--- config.mk ---
export PLATFORM = asap7
export DESIGN_NAME = logic_unit_arbiter_flat
export DESIGN_NICKNAME = d
export VERILOG_FILES = /design/src/rtl/logic_unit_arbiter_if.sv /design/src/rtl/logic_unit_arbiter.sv /design/src/flat_wrapper.sv
export SDC_FILE = /design/constraint.sdc
export NUM_CORES = 1
export LEC_CHECK = 0
export ABC_CLOCK_PERIOD_IN_PS = 720
export BUFFER_PORTS_ARGS = -buffer_cell BUFx3_ASAP7_75t_R
export CAP_MARGIN = 25
export CORE_MARGIN = 0.75
export CORE_UTILIZATION = 50
export CORNER = BC
export CTS_CLUSTER_DIAMETER = 40
export DETAILED_ROUTE_END_ITERATION = 7
export PLACE_DENSITY = 0.85
export SYNTH_ARGS = -nofsm -noshare
export SYNTH_HDL_FRONTEND = slang
export SYNTH_SLANG_ARGS = --single-unit
--- constraint.sdc ---
# times in ps, capacitances in fF
create_clock -name clk_i -period 720 [get_ports clk_i]
set_input_delay 72 -clock clk_i [delete_from_list [all_inputs] [get_ports clk_i]]
set_output_delay 72 -clock clk_i [all_outputs]
set_load 2 [all_outputs]
--- src/rtl/logic_unit_arbiter_if.sv ---
`default_nettype none
// ============================================================================
// logic_unit_arbiter_if : request/response bundle for logic_unit_arbiter
// Rev 1.0 - initial release
// ============================================================================
interface logic_unit_arbiter_if #(
   parameter int BITS = 4,
   parameter int REQS = 4
);
   logic [REQS-1:0]      req_valid_i;
   logic [2*REQS-1:0]    req_op_i;
   logic [BITS*REQS-1:0] req_a_i;
   logic [BITS*REQS-1:0] req_b_i;
   logic [REQS-1:0]      req_ready_o;
   logic                 resp_valid_o;
   logic [BITS-1:0]      resp_data_o;
   logic [2:0]           resp_id_o;
   logic                 resp_ready_i;

   // Requesters and result consumer
   modport master (
      output req_valid_i, req_op_i, req_a_i, req_b_i, resp_ready_i,
      input  req_ready_o, resp_valid_o, resp_data_o, resp_id_o
   );

   // Arbiter side
   modport slave (
      input  req_valid_i, req_op_i, req_a_i, req_b_i, resp_ready_i,
      output req_ready_o, resp_valid_o, resp_data_o, resp_id_o
   );
endinterface
`default_nettype wire

--- src/rtl/logic_unit_arbiter.sv ---
`default_nettype none
// ============================================================================
// logic_unit_arbiter : round-robin arbiter feeding a shared bitwise logic unit
// Rev 1.0 - initial release
// ============================================================================
module logic_unit_arbiter #(
   parameter int BITS = 4,
   parameter int REQS = 4
) (
   input  wire logic           clk_i,
   input  wire logic           rst_ni,
   logic_unit_arbiter_if.slave bus
);
   localparam int c_PW = $clog2(REQS);

   localparam logic [0:0] c_IDLE = 1'b0;
   localparam logic [0:0] c_HOLD = 1'b1;

   logic [0:0]      r_state;
   logic [0:0]      w_state_nxt;
   logic [c_PW-1:0] r_ptr;
   logic [BITS-1:0] r_data;
   logic [2:0]      r_id;

   logic            w_found;
   logic            w_grant;
   logic            w_grant_en;
   logic [c_PW-1:0] w_gnt_idx;
   logic [1:0]      w_op;
   logic [BITS-1:0] w_a;
   logic [BITS-1:0] w_b;
   logic [BITS-1:0] w_result;

   function automatic logic [c_PW-1:0] f_wrap(input logic [c_PW-1:0] p, input int i);
      int s;
      s = int'(p) + i;
      if (s >= REQS) s = s - REQS;
      return c_PW'(s);
   endfunction

   // Grants are blocked during reset so req_ready_o is zero independent of clk_i
   assign w_grant_en = rst_ni && ((r_state == c_IDLE) || bus.resp_ready_i);

   always_comb begin
      w_found   = 1'b0;
      w_gnt_idx = '0;
      for (int i = 0; i < REQS; i++) begin
         if (!w_found && bus.req_valid_i[f_wrap(r_ptr, i)]) begin
            w_found   = 1'b1;
            w_gnt_idx = f_wrap(r_ptr, i);
         end
      end
   end

   assign w_grant = w_found && w_grant_en;

   assign w_op = bus.req_op_i[2*w_gnt_idx +: 2];
   assign w_a  = bus.req_a_i[BITS*w_gnt_idx +: BITS];
   assign w_b  = bus.req_b_i[BITS*w_gnt_idx +: BITS];

   always_comb begin
      w_result = '0;
      case (w_op)
         2'b00:   w_result = w_a & w_b;
         2'b01:   w_result = w_a | w_b;
         2'b10:   w_result = w_a ^ w_b;
         default: w_result = ~(w_a | w_b);
      endcase
   end

   // State register
   always_ff @(posedge clk_i or negedge rst_ni) begin
      if (!rst_ni) r_state <= c_IDLE;
      else         r_state <= w_state_nxt;
   end

   // Next-state logic
   always_comb begin
      w_state_nxt = r_state;
      case (r_state)
         c_IDLE:  if (w_grant) w_state_nxt = c_HOLD;
         c_HOLD:  if (bus.resp_ready_i && !w_grant) w_state_nxt = c_IDLE;
         default: w_state_nxt = c_IDLE;
      endcase
   end

   // Output logic
   always_comb begin
      bus.req_ready_o  = '0;
      bus.resp_valid_o = (r_state == c_HOLD);
      bus.resp_data_o  = r_data;
      bus.resp_id_o    = r_id;
      if (w_grant) bus.req_ready_o = REQS'(1) << w_gnt_idx;
   end

   always_ff @(posedge clk_i or negedge rst_ni) begin
      if (!rst_ni) begin
         r_ptr  <= '0;
         r_data <= '0;
         r_id   <= '0;
      end else if (w_grant) begin
         r_ptr  <= (w_gnt_idx == c_PW'(REQS-1)) ? '0 : w_gnt_idx + 1'b1;
         r_data <= w_result;
         r_id   <= 3'(w_gnt_idx);
      end
   end
endmodule
`default_nettype wire
--- src/flat_wrapper.sv ---
// flat-port wrapper written by rule: the top's interface ports become plain ports
module logic_unit_arbiter_flat 
#(
   parameter int BITS = 4,
   parameter int REQS = 4
)
  (clk_i, rst_ni, bus_req_valid_i, bus_req_op_i, bus_req_a_i, bus_req_b_i, bus_resp_ready_i, bus_req_ready_o, bus_resp_valid_o, bus_resp_data_o, bus_resp_id_o);
  logic_unit_arbiter_if #(.BITS(BITS), .REQS(REQS)) bus_i ();
  input  wire logic clk_i;
  input  wire logic rst_ni;
  input wire logic [$bits(bus_i.req_valid_i)-1:0] bus_req_valid_i;
  input wire logic [$bits(bus_i.req_op_i)-1:0] bus_req_op_i;
  input wire logic [$bits(bus_i.req_a_i)-1:0] bus_req_a_i;
  input wire logic [$bits(bus_i.req_b_i)-1:0] bus_req_b_i;
  input wire logic [$bits(bus_i.resp_ready_i)-1:0] bus_resp_ready_i;
  output wire logic [$bits(bus_i.req_ready_o)-1:0] bus_req_ready_o;
  output wire logic [$bits(bus_i.resp_valid_o)-1:0] bus_resp_valid_o;
  output wire logic [$bits(bus_i.resp_data_o)-1:0] bus_resp_data_o;
  output wire logic [$bits(bus_i.resp_id_o)-1:0] bus_resp_id_o;
  assign bus_i.req_valid_i = bus_req_valid_i;
  assign bus_i.req_op_i = bus_req_op_i;
  assign bus_i.req_a_i = bus_req_a_i;
  assign bus_i.req_b_i = bus_req_b_i;
  assign bus_i.resp_ready_i = bus_resp_ready_i;
  assign bus_req_ready_o = bus_i.req_ready_o;
  assign bus_resp_valid_o = bus_i.resp_valid_o;
  assign bus_resp_data_o = bus_i.resp_data_o;
  assign bus_resp_id_o = bus_i.resp_id_o;
  logic_unit_arbiter #(.BITS(BITS), .REQS(REQS)) u_core (.clk_i(clk_i), .rst_ni(rst_ni), .bus(bus_i));
endmodule
==> results of run 1 <==
[layer usage]
layer	part of all wire	routed length, um
M7	0	0
M6	0	0
M5	0.045	17
M4	0.12	46
M3	0.45	170
M2	0.38	145
[state kept, by name, indices dropped and copies added, names as in the netlist]
name and cells:
u_core.bus.resp_data_o 4, u_core.bus.resp_valid_o 1, u_core.bus.resp_id_o 2, u_core.r_ptr 2
[layout by cell type, fill, tap and decap left out, drive strengths merged, types with 5 or more instances in the layout]
| cell | count |
|---|---|
| NAND2 | 12 |
| AND3 | 35 |
| NOR2 | 5 |
| AND2 | 7 |
| DFFASRHQN | 9 |
| AO21 | 7 |
| OR4 | 12 |
| INV | 26 |
| XNOR2 | 5 |
| TIEHI | 9 |
| OA211 | 13 |
| BUF | 61 |
[worst paths after layout]
kind | end | from | slack, ps
worst max-delay path | bus_req_ready_o[0] | u_core.r_ptr[1] | 366
worst min-delay path | u_core.bus.resp_valid_o | rst_ni | 38
worst max register to register | u_core.bus.resp_data_o[0] | u_core.r_ptr[1] | 368
worst min register to register | u_core.bus.resp_id_o[0] | u_core.bus.resp_id_o[0] | 38
max in group asynchronous | u_core.bus.resp_data_o[0] | rst_ni | 670
min in group clk_i | u_core.bus.resp_id_o[0] | u_core.bus.resp_id_o[0] | 38
[stage by stage]
step	util	total power [mW]	hold slack, ps	instance area [um^2]	setup WS [ps]
floorplan	-	0.195	37.0	20.1	443
global placement	0.643	0.210	38.2	25.0	362
detailed placement	0.643	0.212	38.5	25.0	356
CTS	0.651	0.225	37.7	25.3	369
global route	0.651	0.236	37.0	25.3	351
finish	0.651	0.225	37.9	25.3	366
[kinds of logic (layout without fill, tap and decap cells)]
| kind of cell | after synthesis | count (layout) |
|---|---|---|
| flops | 9 | 9 |
| compound gates | 42 | 42 |
| fa+ha+maj | 3 | 3 |
| xor+xnor | 5 | 5 |
| buf+inv | 41 | 87 |
| other cells | 2 | 10 |
| simple gates | 76 | 76 |
[power by group through the flow]
stage / Clock, mW / Combinational (mW) / Sequential (mW)
after floorplan: 0 / 0.160 / 0.0348
after global placement: 0 / 0.172 / 0.0380
after detailed placement: 0 / 0.173 / 0.0381
after CTS: 0.0138 / 0.174 / 0.0377
after global routing: 0.0147 / 0.182 / 0.0385
final: 0.0136 / 0.174 / 0.0377
[worst register-to-register path, delay by kind of cell (launching register included)]
| kind | cells | stage delay (ps) |
|---|---|---|
| AOI/OAI and AO/OA | 4 | 145 |
| and+or+nand+nor | 3 | 107 |
| DFF | 1 | 63 |
| buffers and inverters | 1 | 24 |
[final cells by class]
class / count / area [um^2] / area share
clock buffer: 4 / 0.292 / 0.0115
inverter: 26 / 1.14 / 0.0449
multi-input combinational: 126 / 13.7 / 0.541
sequential: 9 / 3.41 / 0.135
tap: 46 / 1.34 / 0.0530
tie: 10 / 0.437 / 0.0173
timing repair buffer: 57 / 4.99 / 0.197
==> key figures, run 1 <==
Run status
  – Status: finished, final reports clean

Synth
  – Yosys reg bits: 9
  – Adder-cell share of the synthesized area: 0.0199
  – Synth top area share: 0.172
  – Most instantiated library cell after synthesis: AND3x1
  – Xor and xnor area share after synthesis: 0.0405
  – Avg Cell Area, Syn: 0.111 um^2
  – Post-synth ARST share: 1.00
  – Main synth FF type: DFFASRHQNx1
  – Netlist cell types: 30
  – Post-synthesis sequential area ratio: 0.172
  – Post-synthesis compound-gate area fraction: 0.283
  – Largest family of logic cells by synthesized area: simple AND/OR/NAND/NOR gates
  – Post-synth top cells: AND3x1, INVx1, OA211x2
  – Top cells by area, synth: DFFASRHQNx1, AND3x1, OA211x2
  – Synth Warn #: 1
  – Cell area after synthesis: 19.8 um^2
  – Synth area leader: DFFASRHQNx1
  – Post-synthesis simple-gate area fraction: 0.349
  – Post-Synthesis Cells: 178

Critical path
  – Crit path DAT: between 200 and 300 ps
  – Worst Setup End Kind: output port
  – FF-to-FF path depth: 8
  – Req. time, crit path: 648 ps
  – Ordered cell list for the critical path: INVx1 -> AO21x1 -> AO221x1 -> AND3x1 -> BUFx3
  – Critical Setup Path Class: reg2out
  – Number of cells on the critical path: 5
  – CP top delay family: compound AO/OA/AOI/OAI gates
  – Crit start category: flop
  – CP max-delay cell: AO221x1
  – Worst-path fanout max: 35
  – Critical Path Max Stage Delay: 91 ps
  – Sum of buffers and inverters on the critical path: 2

Clock network
  – Post-CTS Setup Inserts: 0
  – Root buf cell: BUFx2
  – Depth of the CTS H-tree: 1
  – Clock insertion delay at the later pin of the skew report: 28 ps
  – Clk buf depth: 2
  – Post-CTS sizing: 0
  – Clk slew on worst S/H paths: between 10 and 15 ps
  – CTS Buf Count: 3
  – Hold_buf cts: 0
  – CTS tree: done
  – CTS Sinks: 9

Drt
  – Avg WL per Cell: 1.37 um
  – DR DRC count: 0
  – DR vias/cell: 6.25
  – Routed Antenna Nets: 0
  – Drt first pass iters: 3
  – DRT Wirelength: 380 um
  – DRT iter0 DRCs: 39
  – Via count: roughly 1,700

GRT
  – Aggregate global routing overflow: 0
  – M4 usage: 0.0290
  – Global-route wire length before repair: 649 um
  – Overall global routing resource usage: 0.0815
  – Gr busiest metal: M2
  – Largest net degree at the start of global routing: 36
  – Via count of the first global-routing pass: 1,666
  – GRT M2 Usage: 0.185
  – M3 usage: 0.155

Place
  – HPWL after DPL: 306 um
  – GP Congestion: 0.506
  – Placed cell count: 274
  – I/O Buffers: 57

Floorplan
  – Total die area: slightly above 60 um^2
  – Floorplan core area: 38.9 um^2
  – Row cnt: 23
  – Chip width: 7.79 um
  – Num ports: 59
  – Chip height: roughly 7.8 um
  – Initial core utilization: 0.509

Cells and area
  – Layout cell share with drive strength beyond 1: 0.422
  – Fin nets: between 200 and 300
  – Fill cells: 234
  – Fin cells: 278
  – Synthesis-to-layout area growth: 27.9%
  – Diode count: 0

STA
  – RSZ-0062 raised after global routing: false
  – Final setup violation count: 0
  – Part of the cycle the worst path needs: 0.491
  – TNS Setup: 0 ps
  – Tightest Pin Transition: approximately 190 ps
  – Tmin final: ~350 ps
  – Slew margin rel.: 0.409
  – Fmax: around 2800 MHz
  – Slew Limit Fails: 0
  – Setup Skew: between 1 and 1.5 ps
  – Final Hold Fails: 0

Pwr
  – Internal: 0.129 mW
  – Switch share: 0.425
  – Peak VDD IR: 2.19 mV
  – Clock Power Share: 0.060
  – P_sw: approximately 0.096 mW
  – Pwr Density: 8890 nW/um^2
  – Pleak: 15.2 nW
  – Comb pwr share: 0.772
  – Reg power frac: 0.168

Min path
  – Tightest Hold Check Type: in2async

Run
  – Max_cap viols: 0
No activity file was read; power rests on OpenSTA's default activity.
==> inputs of run 2 (changes only) <==
Settings changed: ABC_CLOCK_PERIOD_IN_PS 720 to 330.
Clock period 720 ps to 330 ps, I/O delays scaled along.
==> run 2 against run 1 <==
  * Largest cell class unchanged
  * Clock power up 120%
  * Wire length up 8.7%
  * Critical path type is now reg2reg
  * Non-clock buffer count up 4
==> key figures, run 2 (synthesized netlist as in run 1, its figures left out) <==
Place
  – Dpl ws: 36.5 ps (-320 ps)
  – Placed cell count: 277 (+1.1%)
  – I/O Buffers: 57 (unchanged)
  – HPWL after DPL: 327 um (+6.8%)
  – GP Congestion: 0.512 (+1.1%)

Critical path
  – R2r endpoint: u_core.bus.resp_data_o[0]
  – CP max-delay cell: DFFASRHQNx1
  – CP top delay family: compound AO/OA/AOI/OAI gates
  – Sum of buffers and inverters on the critical path: 2 (unchanged)
  – FF-to-FF setup slack: 31 ps (-337 ps)
  – Crit start category: flop
  – Worst Setup End Kind: flop
  – Critical Setup Path Class: reg2reg
  – Crit path DAT: 312 ps (+31 ps)
  – FF-to-FF path depth: 9 (+1)
  – Ordered cell list for the critical path: INVx1 -> AO21x1 -> AO221x1 -> BUFx6f -> AND3x1 -> OR4x1 -> OR4x1 -> OA211x2 -> OAI22x1
  – Worst-path fanout max: 33 (-5.7%)
  – Req. time, crit path: 344 ps (-304 ps)
  – Cell repeated most along the worst path: OR4x1
  – FF-to-FF Start: u_core.r_ptr[1]
  – Critical Path Max Stage Delay: 61 ps (-29 ps)

Cells and area
  – Fill cells: 239 (+2.1%)
  – FF+latch area: 3.41 um^2 (unchanged)
  – Fin cells: 282 (+1.4%)
  – Area of the multi-input gates: 13.7 um^2 (unchanged)
  – Diode count: 0 (unchanged)
  – Layout cell share with drive strength beyond 1: 0.432 (+0.00979)
  – Commonest non-fill, non-tap cell in the layout: BUFx3
  – Fin nets: 284 (+1.4%)
  – Max reg flops: 4 (unchanged)
  – Synthesis-to-layout area growth: 29.9%
  – Highest-count cells in the layout ignoring fill and taps: BUFx3, AND3x1, INVx1, OA211x2

STA
  – Tightest Pin Transition: 99.7 ps (-89.5 ps)
  – Setup Skew: 1.21 ps (-0.0702 ps)
  – Slew margin rel.: 0.689 (+0.280)
  – RSZ-0062 raised after global routing: false
  – Slew Limit Fails: 0 (unchanged)
  – Tmin final: 299 ps
  – Final Hold Fails: 0 (unchanged)
  – Worst setup margin: 31.3 ps (-335 ps)
  – TNS Setup: 0 ps (unchanged)
  – Fmax: 3350 MHz
  – Part of the cycle the worst path needs: 0.905
  – Final setup violation count: 0 (unchanged)

Floorplan
  – Chip height: 7.79 um (unchanged)
  – Initial core utilization: 0.509 (unchanged)
  – Chip width: 7.79 um (unchanged)
  – Row cnt: 23 (unchanged)
  – Total die area: 60.7 um^2 (unchanged)
  – Num ports: 59 (unchanged)
  – Floorplan core area: 38.9 um^2 (unchanged)

Drt
  – DRT iter0 DRCs: 53 (+36%)
  – WL M3: 182 um (+7.1%)
  – Avg WL per Cell: 1.46 um (+7.1%)
  – Drt first pass iters: 4 (+1)
  – DR DRC count: 0 (unchanged)
  – Wl on M2: 172 um (+19%)
  – DR vias/cell: 6.44 (+3.1%)
  – Wire length on M4: 42 um (-8.7%)
  – Routed Antenna Nets: 0 (unchanged)
  – DRT Wirelength: 413 um (+8.7%)
  – Via count: 1,817 (+4.6%)

GRT
  – Largest net degree at the start of global routing: 34 (-5.6%)
  – GRT M2 Usage: 0.210 (+0.0244)
  – Global-route wire length before repair: 695 um (+7.1%)
  – Aggregate global routing overflow: 0 (unchanged)
  – Overall global routing resource usage: 0.0884 (+0.00682)
  – Gr busiest metal: M2
  – M3 usage: 0.167 (+0.0121)
  – Via count of the first global-routing pass: 1,716 (+3.0%)
  – M4 usage: 0.0276 (-0.00141)

Pwr
  – Peak VDD IR: 4.75 mV (+120%)
  – Pleak: 15.5 nW (+2.0%)
  – Design Power: 0.495 mW (+120%)
  – Pwr Density: 19,200 nW/um^2 (+120%)

Clock network
  – CTS Sinks: 9 (unchanged)
  – Root buf cell: BUFx2
  – Depth of the CTS H-tree: 1 (unchanged)
  – Clock insertion delay at the later pin of the skew report: 28 ps (about the same)
  – Clk slew on worst S/H paths: 13 ps (about the same)
  – Clk buf depth: 2 (unchanged)
  – CTS tree: done
  – Post-CTS Setup Inserts: 0 (unchanged)
  – CTS Buf Count: 3 (unchanged)

Run status
  – Status: finished, final reports clean

Run
  – Max_cap viols: 0 (unchanged)

Min path
  – Tightest Hold Check Type: in2async
-- run 2: layer usage --
layer / vias to the layer above / share of wire
M7: - / 0
M6: 0 / 0
M5: 0 / 0.036
M4: 25 / 0.10
M3: 116 / 0.44
M2: 937 / 0.42
M1: 739 / -
-- run 2: report_power, final --
part	switching [mW]	internal, mW
clock network	0.0140	0.0160
logic	0.177	0.205
registers	0.0193	0.0628
-- run 2: per-stage QoR --
stage | utilization | instance area (um^2) | hold WS (ps)
finish | 0.661 | 25.7 | 11.1
global route | 0.661 | 25.7 | 11.1
floorplan | - | 20.1 | 16.1
detailed placement | 0.651 | 25.3 | 37.6
CTS | 0.661 | 25.7 | 10.6
global placement | 0.651 | 25.3 | 37.6
-- run 2: final cells by class --
cell class                 count  area share
clock buffer                   4      0.0113
inverter                      26      0.0442
multi-input combinational    126       0.533
sequential                     9       0.133
tap                           46      0.0522
tie                           10      0.0170
timing repair buffer          61       0.209
-- run 2: timing repair --
item,in CTS,in global routing
hold buffers,1,0
hold endpoints to repair,9,0
resized for setup,0,0
-- run 2: worst max path at each step --
stage | startpoint | endpoint | slack, ps | depth (start not counted)
after floorplan | u_core.r_ptr[1] | u_core.bus.resp_data_o[0] | 66 | 11
after global placement | u_core.r_ptr[1] | u_core.bus.resp_data_o[0] | 40 | 8
after detailed placement | u_core.r_ptr[1] | u_core.bus.resp_data_o[1] | 37 | 8
after CTS | u_core.r_ptr[1] | u_core.bus.resp_data_o[1] | 34 | 8
after global routing | u_core.r_ptr[1] | u_core.bus.resp_data_o[0] | 21 | 8
final | u_core.r_ptr[1] | u_core.bus.resp_data_o[0] | 31 | 9
==> inputs of run 3 (changes only) <==
Settings changed: ABC_CLOCK_PERIOD_IN_PS 330 to 280.
Clock period 330 ps to 280 ps, I/O delays scaled along.
==> run 3 against run 2 <==
  * First-iteration DRC count up 11%
  * Sequential share of layout area shrank 0.76 points
  * Combinational power rose by 33%
  * Fmax is 8.0% higher
  * Worst setup slack lost 28 ps
  * Non-clock buffer count grew 16
==> key figures, run 3 (synthesized netlist as in run 1, its figures left out) <==
Clock network
  – CTS tree: done
  – Clock insertion delay at the later pin of the skew report: 28 ps (about the same)
  – Root buf cell: BUFx2
  – CTS Buf Count: 3 (unchanged)
  – Depth of the CTS H-tree: 1 (unchanged)
  – CTS Sinks: 9 (unchanged)
  – Clk buf depth: 2 (unchanged)
  – Clk slew on worst S/H paths: 13 ps (about the same)

Floorplan
  – Initial core utilization: 0.509 (unchanged)
  – Total die area: 60.7 um^2 (unchanged)
  – Row cnt: 23 (unchanged)
  – Num ports: 59 (unchanged)
  – Chip height: 7.79 um (unchanged)
  – Floorplan core area: 38.9 um^2 (unchanged)
  – Chip width: 7.79 um (unchanged)

Drt
  – Wire length on M4: 52 um (+24%)
  – Routed Antenna Nets: 0 (unchanged)
  – DRT Wirelength: 419 um (+1.5%)
  – Wl on M2: 164 um (-4.7%)
  – DR vias/cell: 6.29 (-2.5%)
  – Via count: 1,873 (+3.1%)
  – DR DRC count: 0 (unchanged)
  – Avg WL per Cell: 1.41 um (-4.0%)
  – Drt first pass iters: 4 (unchanged)
  – DRT iter0 DRCs: 59 (+11%)
  – Top layer used by detailed routing: M5
  – WL M3: 189 um (+3.8%)

Critical path
  – Crit start category: flop
  – Ordered cell list for the critical path: AND2x4 -> AO21x1 -> AO221x1 -> BUFx6f -> AND3x1 -> OR4x1 -> OR4x1 -> OA211x2 -> OAI22x1
  – CP top delay family: simple AND/OR/NAND/NOR gates
  – CP max-delay cell: DFFASRHQNx1
  – Critical Setup Path Class: reg2reg
  – Sum of buffers and inverters on the critical path: 1 (-1)
  – Critical Path Max Stage Delay: 55 ps (-6 ps)
  – Req. time, crit path: 293 ps (-50 ps)
  – Worst Setup End Kind: flop
  – Crit path DAT: 290 ps (-22 ps)
  – Worst-path fanout max: 15 (-55%)
  – Cell repeated most along the worst path: OR4x1

Cells and area
  – Synthesis-to-layout area growth: 37.8%
  – Highest-count cells in the layout ignoring fill and taps: BUFx3, AND3x1, INVx1, OA211x2
  – Fin nets: 300 (+5.6%)
  – Max reg flops: 4 (unchanged)
  – Layout cell share with drive strength beyond 1: 0.472 (+0.0400)
  – Fill cells: 225 (-5.9%)
  – Diode count: 0 (unchanged)
  – Commonest non-fill, non-tap cell in the layout: BUFx3

STA
  – Final Hold Fails: 0 (unchanged)
  – Tightest Pin Transition: 72.3 ps (-27.4 ps)
  – Part of the cycle the worst path needs: 0.988 (+0.0828)
  – Slew margin rel.: 0.774 (+0.0856)
  – TNS Setup: 0 ps (unchanged)
  – Tmin final: 277 ps (-22.1 ps)
  – Setup Skew: 1.56 ps (+0.342 ps)
  – RSZ-0062 raised after global routing: false
  – Slew Limit Fails: 0 (unchanged)
  – Fmax: 3610 MHz (+8.0%)
  – Final setup violation count: 0 (unchanged)

Min path
  – Tightest Hold Check Type: in2async

Pwr
  – Internal: 0.379 mW (+33%)
  – P_sw: 0.260 mW (+24%)
  – Switch share: 0.407 (-0.0183)
  – Comb pwr share: 0.798 (+0.025)
  – Clock Power Share: 0.055 (-0.006)
  – Peak VDD IR: 5.87 mV (+24%)
  – Pleak: 16.8 nW (+7.9%)
  – Reg power frac: 0.147 (-0.019)
  – Design Power: 0.640 mW (+29%)
  – Pwr Density: 23,500 nW/um^2 (+22%)

GRT
  – Aggregate global routing overflow: 0 (unchanged)
  – Overall global routing resource usage: 0.0855 (-0.00286)
  – Largest net degree at the start of global routing: 20 (-41%)
  – Global-route wire length before repair: 676 um (-2.7%)
  – Via count of the first global-routing pass: 1,673 (-2.5%)

Place
  – HPWL after DPL: 341 um (+4.3%)
  – I/O Buffers: 57 (unchanged)
  – GP Congestion: 0.517 (+1.0%)

Run status
  – Status: finished, final reports clean

Run
  – Max_cap viols: 0 (unchanged)
-- run 3: power groups by stage --
stage	sequential, mW	clock [mW]	combinational [mW]
floorplan	0.0896	0	0.413
global placement	0.0954	0	0.486
detailed placement	0.0958	0	0.489
CTS	0.0947	0.0362	0.490
global route	0.0947	0.0375	0.532
finish	0.0939	0.0354	0.510
-- run 3: layout make-up --
class                   count  area [um^2]  share of cell area
multi-input cells         126         13.7               0.503
repair buffers             77         6.93               0.254
flip-flops and latches      9         3.41               0.125
well taps                  46         1.34              0.0492
inverters                  26         1.14              0.0417
tie cells                  10        0.437              0.0160
clock buffers               4        0.292              0.0107
-- run 3: what timing repair did --
action / in CTS / in global routing
setup buffers: 0 / 6
endpoints found under the hold margin: 9 / 0
gates resized for setup: 0 / 2
endpoints found under the setup margin: 0 / 4
hold buffers: 1 / 0
-- run 3: final timing paths --
path	from	endpoint	slack, ps	cells past startpoint
max	u_core.r_ptr[1]	u_core.bus.resp_data_o[0]	3	9
min	rst_ni	u_core.r_ptr[0]	5	2
max reg2reg	u_core.r_ptr[1]	u_core.bus.resp_data_o[0]	3	9
min reg2reg	u_core.bus.resp_id_o[0]	u_core.bus.resp_id_o[0]	38	1
max in group asynchronous	rst_ni	u_core.bus.resp_data_o[3]	262	2
min in group clk_i	bus_resp_ready_i	u_core.bus.resp_valid_o	16	3
-- run 3: through the flow --
stage	setup slack (ps)	area, um^2	hold WS, ps	cells	util
after floorplan	15.7	20.1	11.1	186	-
after global placement	8.05	26.3	32.5	287	0.677
after detailed placement	5.54	26.3	32.5	287	0.677
after CTS	2.93	26.7	4.94	292	0.686
after global routing	0.392	27.3	4.66	298	0.701
final	3.37	27.3	5.10	298	0.701
-- run 3: worst reg2reg max path, delay by kind of cell, from the launching register on --
family / cells / stage delay, ps
AO/OA/AOI/OAI: 4 / 84
flip-flops: 1 / 55
AND/OR/NAND/NOR: 4 / 102
buffers and inverters: 1 / 20
-- run 3: metal layers --
| metal | global-route usage | vias up |
|---|---|---|
| M1 | - | 771 |
| M2 | 0.205 | 949 |
| M3 | 0.161 | 130 |
| M4 | 0.0226 | 23 |
| M5 | 0.0291 | 0 |
| M6 | 0 | 0 |
| M7 | 0 | - |
